$ cat config.mk
export PLATFORM = ihp-sg13g2
export DESIGN_NAME = lsb_embedder_mc
export DESIGN_NICKNAME = d
export VERILOG_FILES = /design/src/rtl/stego_pkg.sv /design/src/rtl/msg_bit_source.sv /design/src/rtl/lsb_embedder_mc.sv
export SDC_FILE = /design/constraint.sdc
export NUM_CORES = 1
export LEC_CHECK = 0
export BUFFER_PORTS_ARGS = -buffer_cell sg13g2_buf_2
export CORE_AREA = 20 20 182 145
export CTS_BUF_LIST = sg13g2_buf_8 sg13g2_buf_16
export DETAILED_ROUTE_END_ITERATION = 8
export DIE_AREA = 0 0 202 165
export PLACE_DENSITY_LB_ADDON = 0.12
export SYNTH_ARGS = -nofsm -noshare
export SYNTH_HDL_FRONTEND = slang
export SYNTH_HIERARCHICAL = 1
export SYNTH_SLANG_ARGS = --single-unit
$ cat constraint.sdc
create_clock -name in_clk -period 1.9 [get_ports in_clk]
set_input_delay 0.095 -clock in_clk [delete_from_list [all_inputs] [get_ports in_clk]]
set_output_delay 0.095 -clock in_clk [all_outputs]
set_load 0.02 [all_outputs]
$ cat src/rtl/stego_pkg.sv
// Shared definitions for the multi-channel LSB embedder.
//   state_e    : embedder FSM states
//   ch_width   : width of a channel index (at least 1 bit)
//   ptr_width  : width of the message bit pointer (must hold 0..MSG_LEN)
package stego_pkg;

  typedef enum logic [1:0] {
    IDLE  = 2'd0,
    EMBED = 2'd1,
    DONE  = 2'd2
  } state_e;

  function automatic int ch_width(input int channels);
    return (channels > 1) ? $clog2(channels) : 1;
  endfunction

  function automatic int ptr_width(input int msg_len);
    return $clog2(msg_len + 1);
  endfunction

endpackage

$ cat src/rtl/msg_bit_source.sv
// Message store and bit pointer for the LSB embedder.
// Ports:
//   clk_i      : clock
//   rst_i      : synchronous active-high reset (message and pointer to 0)
//   load_i     : latch message_i and restart at its first bit
//   message_i  : message, bit MSG_LEN-1 is sent first
//   advance_i  : consume the current chunk
//   chunk_o    : next EMBED_BITS message bits, first-sent bit in the MSB,
//                zero-padded past the end of the message
//   last_o     : current chunk contains the final message bit
module msg_bit_source import stego_pkg::*; #(
  parameter  int MSG_LEN    = 88,
  parameter  int EMBED_BITS = 1,
  localparam int PTR_W      = ptr_width(MSG_LEN)
) (
  input  logic                  clk_i,
  input  logic                  rst_i,
  input  logic                  load_i,
  input  logic [MSG_LEN-1:0]    message_i,
  input  logic                  advance_i,
  output logic [EMBED_BITS-1:0] chunk_o,
  output logic                  last_o
);

  logic [MSG_LEN-1:0]            msg_q;
  logic [PTR_W-1:0]              ptr_q;
  logic [PTR_W-1:0]              ptr_d;
  logic [PTR_W:0]                ptr_sum;
  logic [MSG_LEN+EMBED_BITS-1:0] window;

  // Shifting the message left by the pointer brings the next unsent bit to
  // the top; the appended zeros provide the tail padding for a short chunk.
  assign window  = {msg_q, {EMBED_BITS{1'b0}}} << ptr_q;
  assign chunk_o = window[MSG_LEN+EMBED_BITS-1 -: EMBED_BITS];

  assign ptr_sum = {1'b0, ptr_q} + (PTR_W+1)'(EMBED_BITS);
  assign last_o  = (ptr_sum >= (PTR_W+1)'(MSG_LEN));

  always_comb begin
    ptr_d = ptr_q;
    if (load_i) begin
      ptr_d = '0;
    end else if (advance_i) begin
      ptr_d = last_o ? '0 : ptr_sum[PTR_W-1:0];
    end
  end

  always_ff @(posedge clk_i) begin
    if (rst_i) begin
      msg_q <= '0;
      ptr_q <= '0;
    end else begin
      ptr_q <= ptr_d;
      if (load_i) begin
        msg_q <= message_i;
      end
    end
  end

endmodule

$ cat src/rtl/lsb_embedder_mc.sv
// Multi-channel LSB steganography embedder.
// Replaces the EMBED_BITS LSBs of samples on enabled channels with message
// bits; everything else passes through. One-cycle latency, no back-pressure.
// Ports:
//   in_clk, in_reset      : clock, synchronous active-high reset
//   in_enable             : sample strobe
//   in_frame, in_channel  : sample and its channel index
//   in_channel_mask       : bit c enables embedding on channel c
//   in_msg_load           : latch in_message and (re)start embedding
//   in_message            : message, MSB sent first
//   out_frame/out_channel : registered sample and channel
//   out_ready             : output valid strobe
//   out_embedded          : output sample carries message bits
//   out_msg_done          : output sample carries the final message bit
//   out_busy              : FSM is in EMBED
module lsb_embedder_mc import stego_pkg::*; #(
  parameter  int BPS        = 24,
  parameter  int CHANNELS   = 2,
  parameter  int EMBED_BITS = 1,
  parameter  int MSG_LEN    = 88,
  parameter  int MSG_REPEAT = 1,
  localparam int CH_W       = ch_width(CHANNELS)
) (
  input  logic                in_clk,
  input  logic                in_reset,
  input  logic                in_enable,
  input  logic [BPS-1:0]      in_frame,
  input  logic [CH_W-1:0]     in_channel,
  input  logic [CHANNELS-1:0] in_channel_mask,
  input  logic                in_msg_load,
  input  logic [MSG_LEN-1:0]  in_message,
  output logic [BPS-1:0]      out_frame,
  output logic [CH_W-1:0]     out_channel,
  output logic                out_ready,
  output logic                out_embedded,
  output logic                out_msg_done,
  output logic                out_busy
);

  localparam int MASK_W = 1 << CH_W;

  state_e                  state_q;
  state_e                  state_d;
  logic [MASK_W-1:0]       mask_ext;
  logic                    chan_hit;
  logic                    embed_now;
  logic [EMBED_BITS-1:0]   chunk;
  logic                    last;

  // Zero-extending the mask to every encodable channel index makes indices
  // at or above CHANNELS read as masked without a separate range check.
  assign mask_ext  = MASK_W'(in_channel_mask);
  assign chan_hit  = mask_ext[in_channel];

  // A coincident load takes priority: that sample passes through untouched.
  assign embed_now = (state_q == EMBED) && in_enable && !in_msg_load && chan_hit;

  msg_bit_source #(
    .MSG_LEN    (MSG_LEN),
    .EMBED_BITS (EMBED_BITS)
  ) u_src (
    .clk_i     (in_clk),
    .rst_i     (in_reset),
    .load_i    (in_msg_load),
    .message_i (in_message),
    .advance_i (embed_now),
    .chunk_o   (chunk),
    .last_o    (last)
  );

  always_comb begin
    state_d = state_q;
    if (in_msg_load) begin
      state_d = EMBED;
    end else if (embed_now && last && (MSG_REPEAT == 0)) begin
      state_d = DONE;
    end
  end

  // Output register stage
  always_ff @(posedge in_clk) begin
    if (in_reset) begin
      state_q      <= IDLE;
      out_frame    <= '0;
      out_channel  <= '0;
      out_ready    <= 1'b0;
      out_embedded <= 1'b0;
      out_msg_done <= 1'b0;
      out_busy     <= 1'b0;
    end else begin
      state_q      <= state_d;
      out_busy     <= (state_d == EMBED);
      out_ready    <= in_enable;
      out_embedded <= embed_now;
      out_msg_done <= embed_now && last;
      if (in_enable) begin
        out_channel <= in_channel;
        out_frame   <= embed_now ? {in_frame[BPS-1:EMBED_BITS], chunk} : in_frame;
      end
    end
  end

endmodule

# == Word-level counts from Yosys, hierarchy flattened ==
# Index checks and enable logic that the tools add are counted.
# word_totals
out_inout_bits,29
wordCells,26
inputBits,119
regBits,126
# op_classes
reduce_logical,6
n_mux,5
shifts,1
order_cmp,2
add_sub_neg,1
n_eq_ne,2
# op_table
cell,n
<< shifter 89 x 7 -> 89 bit,1
adder 7 x 1 -> 8 bit (second input constant),1
greater-or-equal comparator 8 x 7 -> 1 bit (second input constant),1
two-way mux 7 bit,1
== test 2 x 1 -> 1 bit (second input constant),2
logical AND 1 bit,4
two-way mux 1 bit,3
< comparator 1 x 2 -> 1 bit (second input constant),1
two-way mux 2 bit,1
OR reduction 2 bit,1
logical NOT 1 bit,1

# == Depth between registers and ports, before layout ==
# Gate-level depths: netlist of the first run.
# depth
depth_word,5
ltp_mapped,10
ltp_nobuf,8

# == Cells and area by module ==
# The synthesis of the first run kept the hierarchy.
# modules_own_cells
mod,seq_area_each_um2,n_inst,area_each_um2,cells_each
msg_bit_source,4653.9,1,9075.4,500
lsb_embedder_mc,1518.7,1,2380.5,130

# == Least setup slack after synthesis of the first run ==
# OpenSTA, ideal clock, no wires.
# synth_path
path_kind,reg-to-reg
start,register u_src.ptr_q[0]
end,register out_frame[0]
required_time_ps,1773
stages_incl_launch_ff,10
setup_ps,127
path_slack_ps,601
arrival_time_ps,1172
period_less_slack_ps,1299
cell_sequence,dfrbpq_1 buf_16 buf_16 mux4_1 mux4_1 mux2_1 and2_1 a21o_1 nor2_1 nor4_2
# synth_between
elab_chain_len,2
# synth_lines
item,line_no,rtl
from (decl),msg_bit_source.sv:26,logic [PTR_W-1:0] ptr_q;
from (signal assigned),msg_bit_source.sv:53,ptr_q <= ptr_d;
<< shifter 89 x 7 -> 89 bit,msg_bit_source.sv:33,"assign window = {msg_q, {EMBED_BITS{1'b0}}} << ptr_q;"
via chunk,lsb_embedder_mc.sv:47,logic [EMBED_BITS-1:0] chunk;
two-way mux 1 bit,lsb_embedder_mc.sv:98,"out_frame <= embed_now ? {in_frame[BPS-1:EMBED_BITS], chunk} : in_frame;"
to (signal assigned),lsb_embedder_mc.sv:98,
to (decl),lsb_embedder_mc.sv:32,"output logic [BPS-1:0] out_frame,"
# The timed path passes the listed nets, and every way through them passes these cells.
# A chain may end at the register's enable or synchronous reset.

# == Final worst setup path of the first run ==
# Same ends and word-level chain as after synthesis.

==> results of run 1 <==
sequential cells by signal, summed over array words and instances (netlist names):
register,flops
state_q,2
out_busy,1
out_msg_done,1
out_channel,1
u_src/ptr_q,7
out_frame,24
out_ready,1
out_embedded,1
u_src/msg_q,88
kinds of logic after synthesis:
family / after synthesis / share of synthesized area [%]
other: 2 / 0.127
DFF: 126 / 53.9
AOI/OAI and AO/OA: 135 / 10.9
buffers and inverters: 59 / 6.07
and+or+nand+nor: 277 / 20.3
muxes: 31 / 8.74
power by group through the flow:
stage / clock, mW / sequential, mW / combinational, mW
after floorplan: 0 / 3.81 / 0.227
after global placement: 0 / 3.82 / 0.386
after detailed placement: 0 / 3.82 / 0.401
after CTS: 3.50 / 3.79 / 0.552
after global routing: 3.68 / 3.80 / 0.626
final: 3.53 / 3.80 / 0.579
critical path, stage by stage (launching register included):
cell	delay, ns
dfrbpq_2	0.28
buf_8	0.13
buf_2	0.16
buf_2	0.15
mux4_1	0.25
a22oi_1	0.13
a21oi_1	0.12
a21o_1	0.13
a21o_1	0.11
nor2_1	0.08
nor4_2	0.06
stage by stage:
step | cells | worst slack [ns]
global placement | 919 | 0.343
CTS | 1087 | 0.124
global route | 1087 | 0.0877
detailed placement | 920 | 0.0204
finish | 1087 | 0.184
floorplan | 754 | 0.601
placed cells by master, fill, tap and decap left out, types with 15 or more instances in the layout:
cell           synthesis  final
a21oi_1              119    119
buf_1                 40     66
buf_16                 4     16
buf_2                  1    152
buf_8                  7     34
dfrbpq_1             126    125
dlygate4sd3_1          0    116
mux4_1                22     22
nand2_1              112    112
nand2b_1             114    114
nor2_1                15     15
tiehi                  2    126
area by class of cell:
class,instances,area (um^2)
Fill cell,590,2580
Multi-Input combinational cell,443,4570
Clock buffer,49,1500
Clock inverter,2,10.9
Tie cell,126,914
Inverter,6,34.5
Sequential cell,126,6170
Timing Repair Buffer,335,3780
final timing paths:
kind	endpoint	slack, ns	cells past startpoint
worst min-delay path	out_frame[0]	0.03	4
worst min register to register	out_frame[2]	0.30	2
worst max register to register	out_frame[0]	0.18	10
worst max-delay path	out_frame[0]	0.18	10
what timing repair did:
item                                    CTS  global route
hold buffers                            116             0
resized for setup                         1             1
endpoints found under the hold margin   115             0
endpoints found under the setup margin    1             1
per-layer routing:
layer,global-route usage [%],up-vias,share of wire (%)
Metal1,-,3030,-
Metal2,32.4,2836,55
Metal3,16.8,173,40
Metal4,0.525,3,4.4
Metal5,0,-,0.072
==> summary.md, run 1 <==
| Metric | Value |
|---|---|
| Fmax | `0.583 GHz` |
| CP Class | `flop to flop` |
| Antenna-violating nets left | `0` |
| Worst EP required | `2.14 ns` |
| Wire length on Metal2 | `16100 um` |
| Via/cell ratio | `5.56` |
| Leading area contributor after synthesis | `dfrbpq_1` |
| Final GP Congestion | `0.568` |
| Mapped Cells | `630` |
| I/O Buffers | `147` |
| Tap cells | `0` |
| Reg power frac | `48.0%` |
| Clk root buf | `buf_8` |
| Critical-path maximum fanout | `8` |
| Crit. Startpoint | `u_src/ptr_q[0]` |
| Vias | `6042` |
| Tot GR Track Use | `11.9%` |
| Switching Fraction | `17.0%` |
| Share of cells above drive strength 1 | `19.1%` |
| Crit Reg-Reg Startpoint | `u_src/ptr_q[0]` |
| Finished Core Util | `86.8%` |
| CTS tree | `built` |
| Dominant synthesized flop cell | `dfrbpq_1` |
| Slew Viols, Final | `0` |
| Largest cells by area after synthesis | `dfrbpq_1 (54%), a21oi_1 (9.4%), nand2b_1 (9.0%)` |
| Die H | `165 um` |
| DR WL Metal4 | `1300 um` |
| Clock share of power | `44.7%` |
| First-pass GRT wire length | `45100 um` |
| Post-route cell area | `17000 um^2` |
| Io pins | `148` |
| Worst skew pair latency | `0.37 ns` |
| # setup viols final | `0` |
| Int Power | `6.57 mW` |
| Sw power | `1.34 mW` |
| Post-synthesis sequential area ratio | `53.9%` |
| WL Metal3 | `11800 um` |
| Startpoint Class | `flop` |
| Hold Crit Start | `in_frame[0]` |
| Vias in the first global route | `6325` |
| Comb pwr share | `7.3%` |
| Worst Clk Skew | `0.00631 ns` |
| DIE AREA | `33300 um^2` |
| Global route overflow | `0` |
| Number of max-cap violations | `0` |
| Leak | `332 nW` |
| HPWL Detailed | `18500 um` |
| Synthesized area | `11500 um^2` |
| Num rows | `32` |
| Yosys reg bits | `126` |
| Layout area overhead | `48.3%` |
| Max-fanout violation count | `1` |
| Core ar. | `19600 um^2` |
| Total power | `7.91 mW` |
| Initial antenna violation count | `0` |
| CTS max path bufs | `3` |
| H-tree depth | `5` |
| Yosys warning count | `4` |
| Routed len/inst | `26.9 um` |
| Most instantiated cells after synthesis | `dfrbpq_1 (126), a21oi_1 (119), nand2b_1 (114)` |
| Largest net degree at the start of global routing | `17` |
| Clock sink count | `126` |
| Final Hold Fails | `0` |
| Final #Nets | `1206` |
| Reg clk slew, reported paths | `0.02 ns` |
| Post-Syn Area per Cell | `18.2 um^2` |
| Top cell type's share of synthesized area | `53.9%` |
| Ant. Diodes | `0` |
| Slew @ Worst Pin | `0.265 ns` |
| Synth cell types | `31` |
| DR pass1 iterations | `4` |
| Critical Path AT | `1.95 ns` |
| Number of setup buffers added after CTS | `0` |
| Period utilization | `90.3%` |
| First DRT Iteration DRCs | `302` |
| CP Capture Type | `flop` |
| DRC | `0` |
| Worst Hold Class | `input pin to flop` |
| Post-layout min period | `1.72 ns` |
| Status | `complete, but fails checks` |
| Final wirelength | `29200 um` |
| Unrepaired setup endpoints after global routing | `false` |
| CTS Buf Count | `49` |
| Fin Hold WS | `0.0338 ns` |
| Failing checks | `max-fanout violations` |
| Peak supply drop | `0.00693 V` |
| Power Dens Cells | `465 nW/um^2` |
| Starting density of the core | `58.5%` |
| Chip width | `202 um` |
| Most common cell in the netlist | `dfrbpq_1` |
| Post-Route Setup TNS | `0 ns` |
| Placed instance area | `13600 um^2` |
| Max_slew headroom | `89.4%` |
No activity file was read; power rests on OpenSTA's default activity.
==> run 2: changes to the inputs <==
--- a/config.mk
+++ b/config.mk
@@ -11,6 +11,7 @@
 export DETAILED_ROUTE_END_ITERATION = 8
 export DIE_AREA = 0 0 202 165
 export PLACE_DENSITY_LB_ADDON = 0.12
+export REMOVE_ABC_BUFFERS = 1
 export SYNTH_ARGS = -nofsm -noshare
 export SYNTH_HDL_FRONTEND = slang
 export SYNTH_HIERARCHICAL = 1
==> run 2 against run 1 <==
- the flow still finishes with violations (max-fanout violations)
- largest power group unchanged
- sequential cell count is the same
- count of clock-buffer cells in the layout is the same
- clock skew shrank 0.00055 ns
- first-iteration DRC count grew 9.9%
- register-to-register slack gained 0.03 ns
- global-route usage is essentially flat
- via count grew 2.0%
- critical endpoint unchanged
- setup slack gained 0.035 ns
==> summary.md, run 2 (synthesized netlist as in run 1, its figures left out) <==
| Metric | Value |
|---|---|
| Worst EP required | `2.12 ns (-0.02 ns)` |
| Post-Route Setup TNS | `0 ns (unchanged)` |
| Unrepaired setup endpoints after global routing | `false` |
| Ant. Diodes | `0 (unchanged)` |
| Tot GR Track Use | `11.8% (-0.038 points)` |
| Chip width | `202 um (unchanged)` |
| CTS max path bufs | `3 (unchanged)` |
| Crit path to | `out_frame[0]` |
| Multi-input logic area | `4570 um^2 (unchanged)` |
| Vias | `6163 (+2.0%)` |
| DR pass1 iterations | `5 (+1)` |
| Filler cells | `627 (+6.3%)` |
| # setup viols final | `0 (unchanged)` |
| Final Hold Fails | `0 (unchanged)` |
| Num rows | `32 (unchanged)` |
| Critical Path AT | `1.90 ns (-0.05 ns)` |
| CTS Buf Count | `49 (unchanged)` |
| Finished Core Util | `86.7% (about the same)` |
| Worst skew pair latency | `0.37 ns (about the same)` |
| CTS tree | `built` |
| Initial antenna violation count | `0 (unchanged)` |
| DR WL Metal4 | `1750 um (+35%)` |
| Reg-to-Reg End | `out_frame[0]` |
| Critical-path maximum fanout | `8 (unchanged)` |
| Wire length on Metal2 | `16800 um (+4.0%)` |
| Power Dens Cells | `466 nW/um^2 (+0.11%)` |
| Register with the most flip-flops | `u_src/msg_q` |
| Clk root buf | `buf_8` |
| R2r setup slk | `0.22 ns (+0.03 ns)` |
| Vias in the first global route | `6179 (-2.3%)` |
| Most common cell after layout, fill and taps aside | `buf_2` |
| Startpoint Class | `flop` |
| Max-fanout violation count | `1 (unchanged)` |
| Io pins | `148 (unchanged)` |
| Peak supply drop | `0.00803 V (+16%)` |
| Status | `complete, but fails checks` |
| Period utilization | `88.5% (-1.8 points)` |
| Slew Viols, Final | `0 (unchanged)` |
| Global route overflow | `0 (unchanged)` |
| CP Capture Type | `flop` |
| Share of cells above drive strength 1 | `18.8% (-0.29 points)` |
| Starting density of the core | `58.5% (unchanged)` |
| Commonest cells after routing, fill and taps aside | `buf_2 (150), dfrbpq_1 (126), tiehi (126)` |
| Routed len/inst | `27.2 um (+1.1%)` |
| Number of max-cap violations | `0 (unchanged)` |
| Layout area overhead | `48.1% (about the same)` |
| First DRT Iteration DRCs | `332 (+9.9%)` |
| Die H | `165 um (unchanged)` |
| Number of setup buffers added after CTS | `0 (unchanged)` |
| Slew @ Worst Pin | `0.244 ns (-0.0210 ns)` |
| Clock sink count | `126 (unchanged)` |
| Via/cell ratio | `5.66 (+1.9%)` |
| Leak | `325 nW (-1.9%)` |
| WL Metal3 | `11000 um (-6.2%)` |
| Post-layout min period | `1.68 ns (-0.0345 ns)` |
| I/O Buffers | `147 (unchanged)` |
| Max_slew headroom | `90.3% (+0.84 points)` |
| Core ar. | `19600 um^2 (unchanged)` |
| DIE AREA | `33300 um^2 (unchanged)` |
| Crit. Startpoint | `u_src/ptr_q[0]` |
| Final #Nets | `1207 (+0.083%)` |
| Crit Reg-Reg Startpoint | `u_src/ptr_q[0]` |
| DRC | `0 (unchanged)` |
| Worst Clk Skew | `0.00576 ns (-0.000548 ns)` |
| Max reg flops | `88 (unchanged)` |
| Reg clk slew, reported paths | `0.02 ns (about the same)` |
| HPWL Detailed | `18100 um (-1.9%)` |
| H-tree depth | `5 (unchanged)` |
| First-pass GRT wire length | `44600 um (-1.1%)` |
| Antenna-violating nets left | `0 (unchanged)` |
| Fmax | `0.595 GHz (+2.1%)` |
| Final wirelength | `29600 um (+1.2%)` |
| Largest net degree at the start of global routing | `17 (unchanged)` |
| CP Class | `flop to flop` |
| Failing checks | `max-fanout violations` |
| Tap cells | `0 (unchanged)` |
| Biggest regs | `u_src/msg_q x88, out_frame x24, u_src/ptr_q x7` |
| Worst Hold Class | `input pin to flop` |
| Final GP Congestion | `0.556 (-2.1%)` |
| Register area | `6170 um^2 (about the same)` |
| R2R depth | `10 (unchanged)` |
==> run 2: cell types whose count changed in the layout (fill, tap and decap cells not counted), sizes merged <==
cell and delta:
buf +2, dlygate4sd3 -1
==> run 2: layer usage <==
metal,vias up,share of wire [%],global-route usage [%]
Metal1,3037,-,-
Metal3,287,37,15.4
Metal5,-,0.030,0
Metal2,2837,57,33.9
Metal4,2,5.9,0.732
==> run 2: worst min-delay path by stage <==
stage | end | slack, ns | startpoint | cells after the start
after floorplan | out_channel | 0.15 | in_reset | 1
after global placement | out_frame[13] | 0.27 | in_frame[13] | 3
after detailed placement | u_src/msg_q[72] | 0.27 | in_message[72] | 3
after CTS | out_embedded | 0.006 | in_enable | 3
after global routing | out_embedded | 0.03 | in_enable | 3
final | out_embedded | 0.02 | in_enable | 3
==> run 2: area by class of cell <==
cell class / instances / share of cell area [%]
clock buffer: 49 / 8.86
clock inverter: 2 / 0.0641
inverter: 6 / 0.203
multi-input combinational: 443 / 27.0
sequential: 126 / 36.4
tie: 126 / 5.39
timing repair buffer: 336 / 22.2
==> run 2: repair_timing <==
item,in CTS,in global routing
hold buffers,115,0
endpoints found under the hold margin,113,0
gates resized for setup,0,0
==> run 2: report_power, final <==
part | internal [mW] | total, mW | switching, mW
sequential | 3.74 | 3.80 | 0.0541
combinational | 0.330 | 0.582 | 0.251
clock | 2.49 | 3.53 | 1.04
==> run 2: worst max-delay path, cell delays in order, from the launching register on <==
cell and delay (ns):
dfrbpq_1 0.26, buf_2 0.21, buf_1 0.18, nor2b_1 0.18
nand3b_1 0.14, and3_1 0.10, a21oi_1 0.07, a21o_1 0.10
a21o_1 0.12, nor2_1 0.05, nor4_2 0.13
==> run 2: metrics by stage <==
| stage | power (mW) | hold slack (ns) | area [um^2] | std cells | worst slack [ns] |
|---|---|---|---|---|---|
| after global routing | 8.09 | 0.0274 | 17000 | 1088 | 0.136 |
| after global placement | 4.20 | 0.266 | 13600 | 922 | 0.419 |
| after floorplan | 3.99 | 0.148 | 11700 | 701 | 0.105 |
| final | 7.91 | 0.0228 | 17000 | 1088 | 0.219 |
| after CTS | 7.83 | 0.00614 | 17000 | 1088 | 0.266 |
| after detailed placement | 4.22 | 0.272 | 13600 | 922 | 0.318 |
==> run 3: changes to the inputs <==
--- a/config.mk
+++ b/config.mk
@@ -6,10 +6,11 @@
 export NUM_CORES = 1
 export LEC_CHECK = 0
 export BUFFER_PORTS_ARGS = -buffer_cell sg13g2_buf_2
-export CORE_AREA = 20 20 182 145
+export CORE_AREA = 20 20 196 156
 export CTS_BUF_LIST = sg13g2_buf_8 sg13g2_buf_16
+export CTS_CLUSTER_SIZE = 5
 export DETAILED_ROUTE_END_ITERATION = 8
-export DIE_AREA = 0 0 202 165
+export DIE_AREA = 0 0 216 176
 export PLACE_DENSITY_LB_ADDON = 0.12
 export REMOVE_ABC_BUFFERS = 1
 export SYNTH_ARGS = -nofsm -noshare
==> constraint.sdc (replaced) <==
create_clock -name in_clk -period 1.4 [get_ports in_clk]
set_input_delay 0.07 -clock in_clk [delete_from_list [all_inputs] [get_ports in_clk]]
set_output_delay 0.07 -clock in_clk [all_outputs]
set_load 0.02 [all_outputs]
==> run 3 against run 2 <==
- core utilization down 13 points
- hold slack better by 0.013 ns
- final area up 1.3%
- combinational power up 33%
- the flow still finishes with violations (max-fanout violations)
- first-iteration DRC count down 22%
- largest cell class unchanged
==> summary.md, run 3 (synthesized netlist as in run 1, its figures left out) <==
| Metric | Value |
|---|---|
| CTS max path bufs | `3 (unchanged)` |
| Power Dens Cells | `620 nW/um^2 (+33%)` |
| Max-fanout violation count | `1 (unchanged)` |
| Fin Hold WS | `0.0354 ns (+0.0126 ns)` |
| Crit. Startpoint | `u_src/ptr_q[0]` |
| Critical-path maximum fanout | `6 (-2)` |
| Final Hold Fails | `0 (unchanged)` |
| Final #Nets | `1221 (+1.2%)` |
| Fmax | `0.753 GHz (+27%)` |
| Crit Reg-Reg Startpoint | `u_src/ptr_q[0]` |
| WL Metal3 | `10300 um (-6.5%)` |
| CTS tree | `built` |
| Initial antenna violation count | `0 (unchanged)` |
| Comb pwr share | `7.3% (about the same)` |
| I/O Buffers | `147 (unchanged)` |
| Vias in the first global route | `6002 (-2.9%)` |
| CTS Buf Count | `49 (unchanged)` |
| Antenna-violating nets left | `0 (unchanged)` |
| Worst skew pair latency | `0.36 ns (about the same)` |
| DRC | `0 (unchanged)` |
| CP Class | `flop to flop` |
| H-tree depth | `5 (unchanged)` |
| Worst Hold Class | `input pin to flop` |
| Most common cell after layout, fill and taps aside | `buf_2` |
| Failing checks | `max-fanout violations` |
| Io pins | `148 (unchanged)` |
| HPWL Detailed | `19400 um (+7.2%)` |
| Die H | `176 um (+6.7%)` |
| Finished Core Util | `74.0% (-13 points)` |
| CP Capture Type | `flop` |
| DIE AREA | `38000 um^2 (+14%)` |
| Commonest cells after routing, fill and taps aside | `buf_2 (151), tiehi (126), dfrbpq_1 (125)` |
| Final GP Congestion | `0.532 (-4.2%)` |
| Clock sink count | `126 (unchanged)` |
| Peak supply drop | `0.0243 V (+200%)` |
| Max_slew headroom | `92.4% (+2.2 points)` |
| Clk root buf | `buf_8` |
| Starting density of the core | `49.3% (-9.3 points)` |
| First DRT Iteration DRCs | `260 (-22%)` |
| Slew Viols, Final | `0 (unchanged)` |
| Slew @ Worst Pin | `0.190 ns (-0.0541 ns)` |
| Num rows | `35 (+9.4%)` |
| Startpoint Class | `flop` |
| Share of cells above drive strength 1 | `19.6% (+0.76 points)` |
| Core ar. | `23200 um^2 (+19%)` |
| Switching Fraction | `16.3% (-0.68 points)` |
| Post-layout min period | `1.33 ns (-0.353 ns)` |
| Sw power | `1.74 mW (+29%)` |
| Wire length on Metal2 | `15300 um (-8.9%)` |
| Hold Crit Start | `in_frame[0]` |
| Tot GR Track Use | `9.20% (-2.6 points)` |
| Via/cell ratio | `5.17 (-8.8%)` |
| Global route overflow | `0 (unchanged)` |
| Biggest regs | `u_src/msg_q x88, out_frame x24, u_src/ptr_q x7` |
| Critical Path AT | `1.57 ns (-0.33 ns)` |
| Layout area overhead | `50.0%` |
| DR WL Metal4 | `629 um (-64%)` |
| Worst EP required | `1.64 ns (-0.48 ns)` |
| Status | `complete, but fails checks` |
| DR pass1 iterations | `6 (+1)` |
| Clock share of power | `44.4% (-0.2 points)` |
| Routed len/inst | `23.9 um (-12%)` |
| Worst Clk Skew | `0.00551 ns (-0.000252 ns)` |
| Number of max-cap violations | `0 (unchanged)` |
| Vias | `5693 (-7.6%)` |
| Leak | `530 nW (+63%)` |
| Unrepaired setup endpoints after global routing | `true` |
| Period utilization | `94.9% (+6.4 points)` |
| Chip width | `216 um (+6.9%)` |
| First-pass GRT wire length | `40500 um (-9.2%)` |
| Reg clk slew, reported paths | `0.02 ns (about the same)` |
| Register with the most flip-flops | `u_src/msg_q` |
| Int Power | `8.92 mW (+36%)` |
| Largest net degree at the start of global routing | `17 (unchanged)` |
| Ant. Diodes | `0 (unchanged)` |
| # setup viols final | `0 (unchanged)` |
| Reg power frac | `48.3% (+0.3 points)` |
| Tap cells | `0 (unchanged)` |
| Final wirelength | `26300 um (-11%)` |
| Max reg flops | `88 (unchanged)` |
==> run 3: repair_timing <==
action / in CTS / in global routing
setup buffers: 1 / 3
setup endpoints to repair: 1 / 7
pin swaps: 1 / 6
gates resized for setup: 2 / 4
endpoints found under the hold margin: 113 / 0
hold buffers: 117 / 0
==> run 3: worst paths after layout <==
| path | to | slack [ns] | cells past startpoint |
|---|---|---|---|
| max | out_frame[0] | 0.07 | 9 |
| min | out_frame[0] | 0.04 | 4 |
| max reg2reg | out_frame[0] | 0.07 | 9 |
| min reg2reg | out_frame[6] | 0.30 | 2 |
==> run 3: layer usage <==
metal / vias to the layer above / global-route usage, % / part of all wire [%]
Metal5: - / 0.117 / 0.32
Metal4: 6 / 0.0707 / 2.4
Metal3: 110 / 13.1 / 39
Metal2: 2503 / 25.0 / 58
Metal1: 3074 / - / -
==> run 3: critical path, cell delays in order, from the launching register on <==
cell and delay (ns):
dfrbpq_2 0.20, buf_8 0.09, mux4_1 0.22, mux2_1 0.12, a22oi_1 0.12, nand3_1 0.10
a21o_1 0.13, a21o_1 0.12, nor2_2 0.06, nor4_2 0.04
==> run 3: layout make-up <==
class / count / area, um^2
repair buffers: 350 / 3970
flip-flops and latches: 126 / 6170
fillers: 991 / 6050
inverters: 6 / 34.5
clock buffers: 49 / 1500
tie cells: 126 / 914
multi-input cells: 443 / 4580
clock inverters: 2 / 10.9
==> run 3: power by group through the flow <==
stage | Combinational, mW | Clock (mW) | Sequential (mW)
after floorplan | 0.235 | 0 | 5.18
after global placement | 0.542 | 0 | 5.18
after detailed placement | 0.556 | 0 | 5.18
after CTS | 0.762 | 4.77 | 5.15
after global routing | 0.845 | 4.95 | 5.16
final | 0.773 | 4.74 | 5.15
==> run 3: through the flow <==
| stage | power, mW | TNS [ns] | cell area (um^2) | cells | setup WS (ns) |
|---|---|---|---|---|---|
| after detailed placement | 5.74 | -0.00511 | 13700 | 930 | -0.00511 |
| after floorplan | 5.41 | -1.42 | 11700 | 701 | -0.395 |
| final | 10.7 | 0 | 17200 | 1102 | 0.0717 |
| after global placement | 5.72 | 0 | 13700 | 930 | 0.0639 |
| after CTS | 10.7 | 0 | 17200 | 1099 | 0.00848 |
| after global routing | 11.0 | -0.00618 | 17200 | 1102 | -0.00618 |
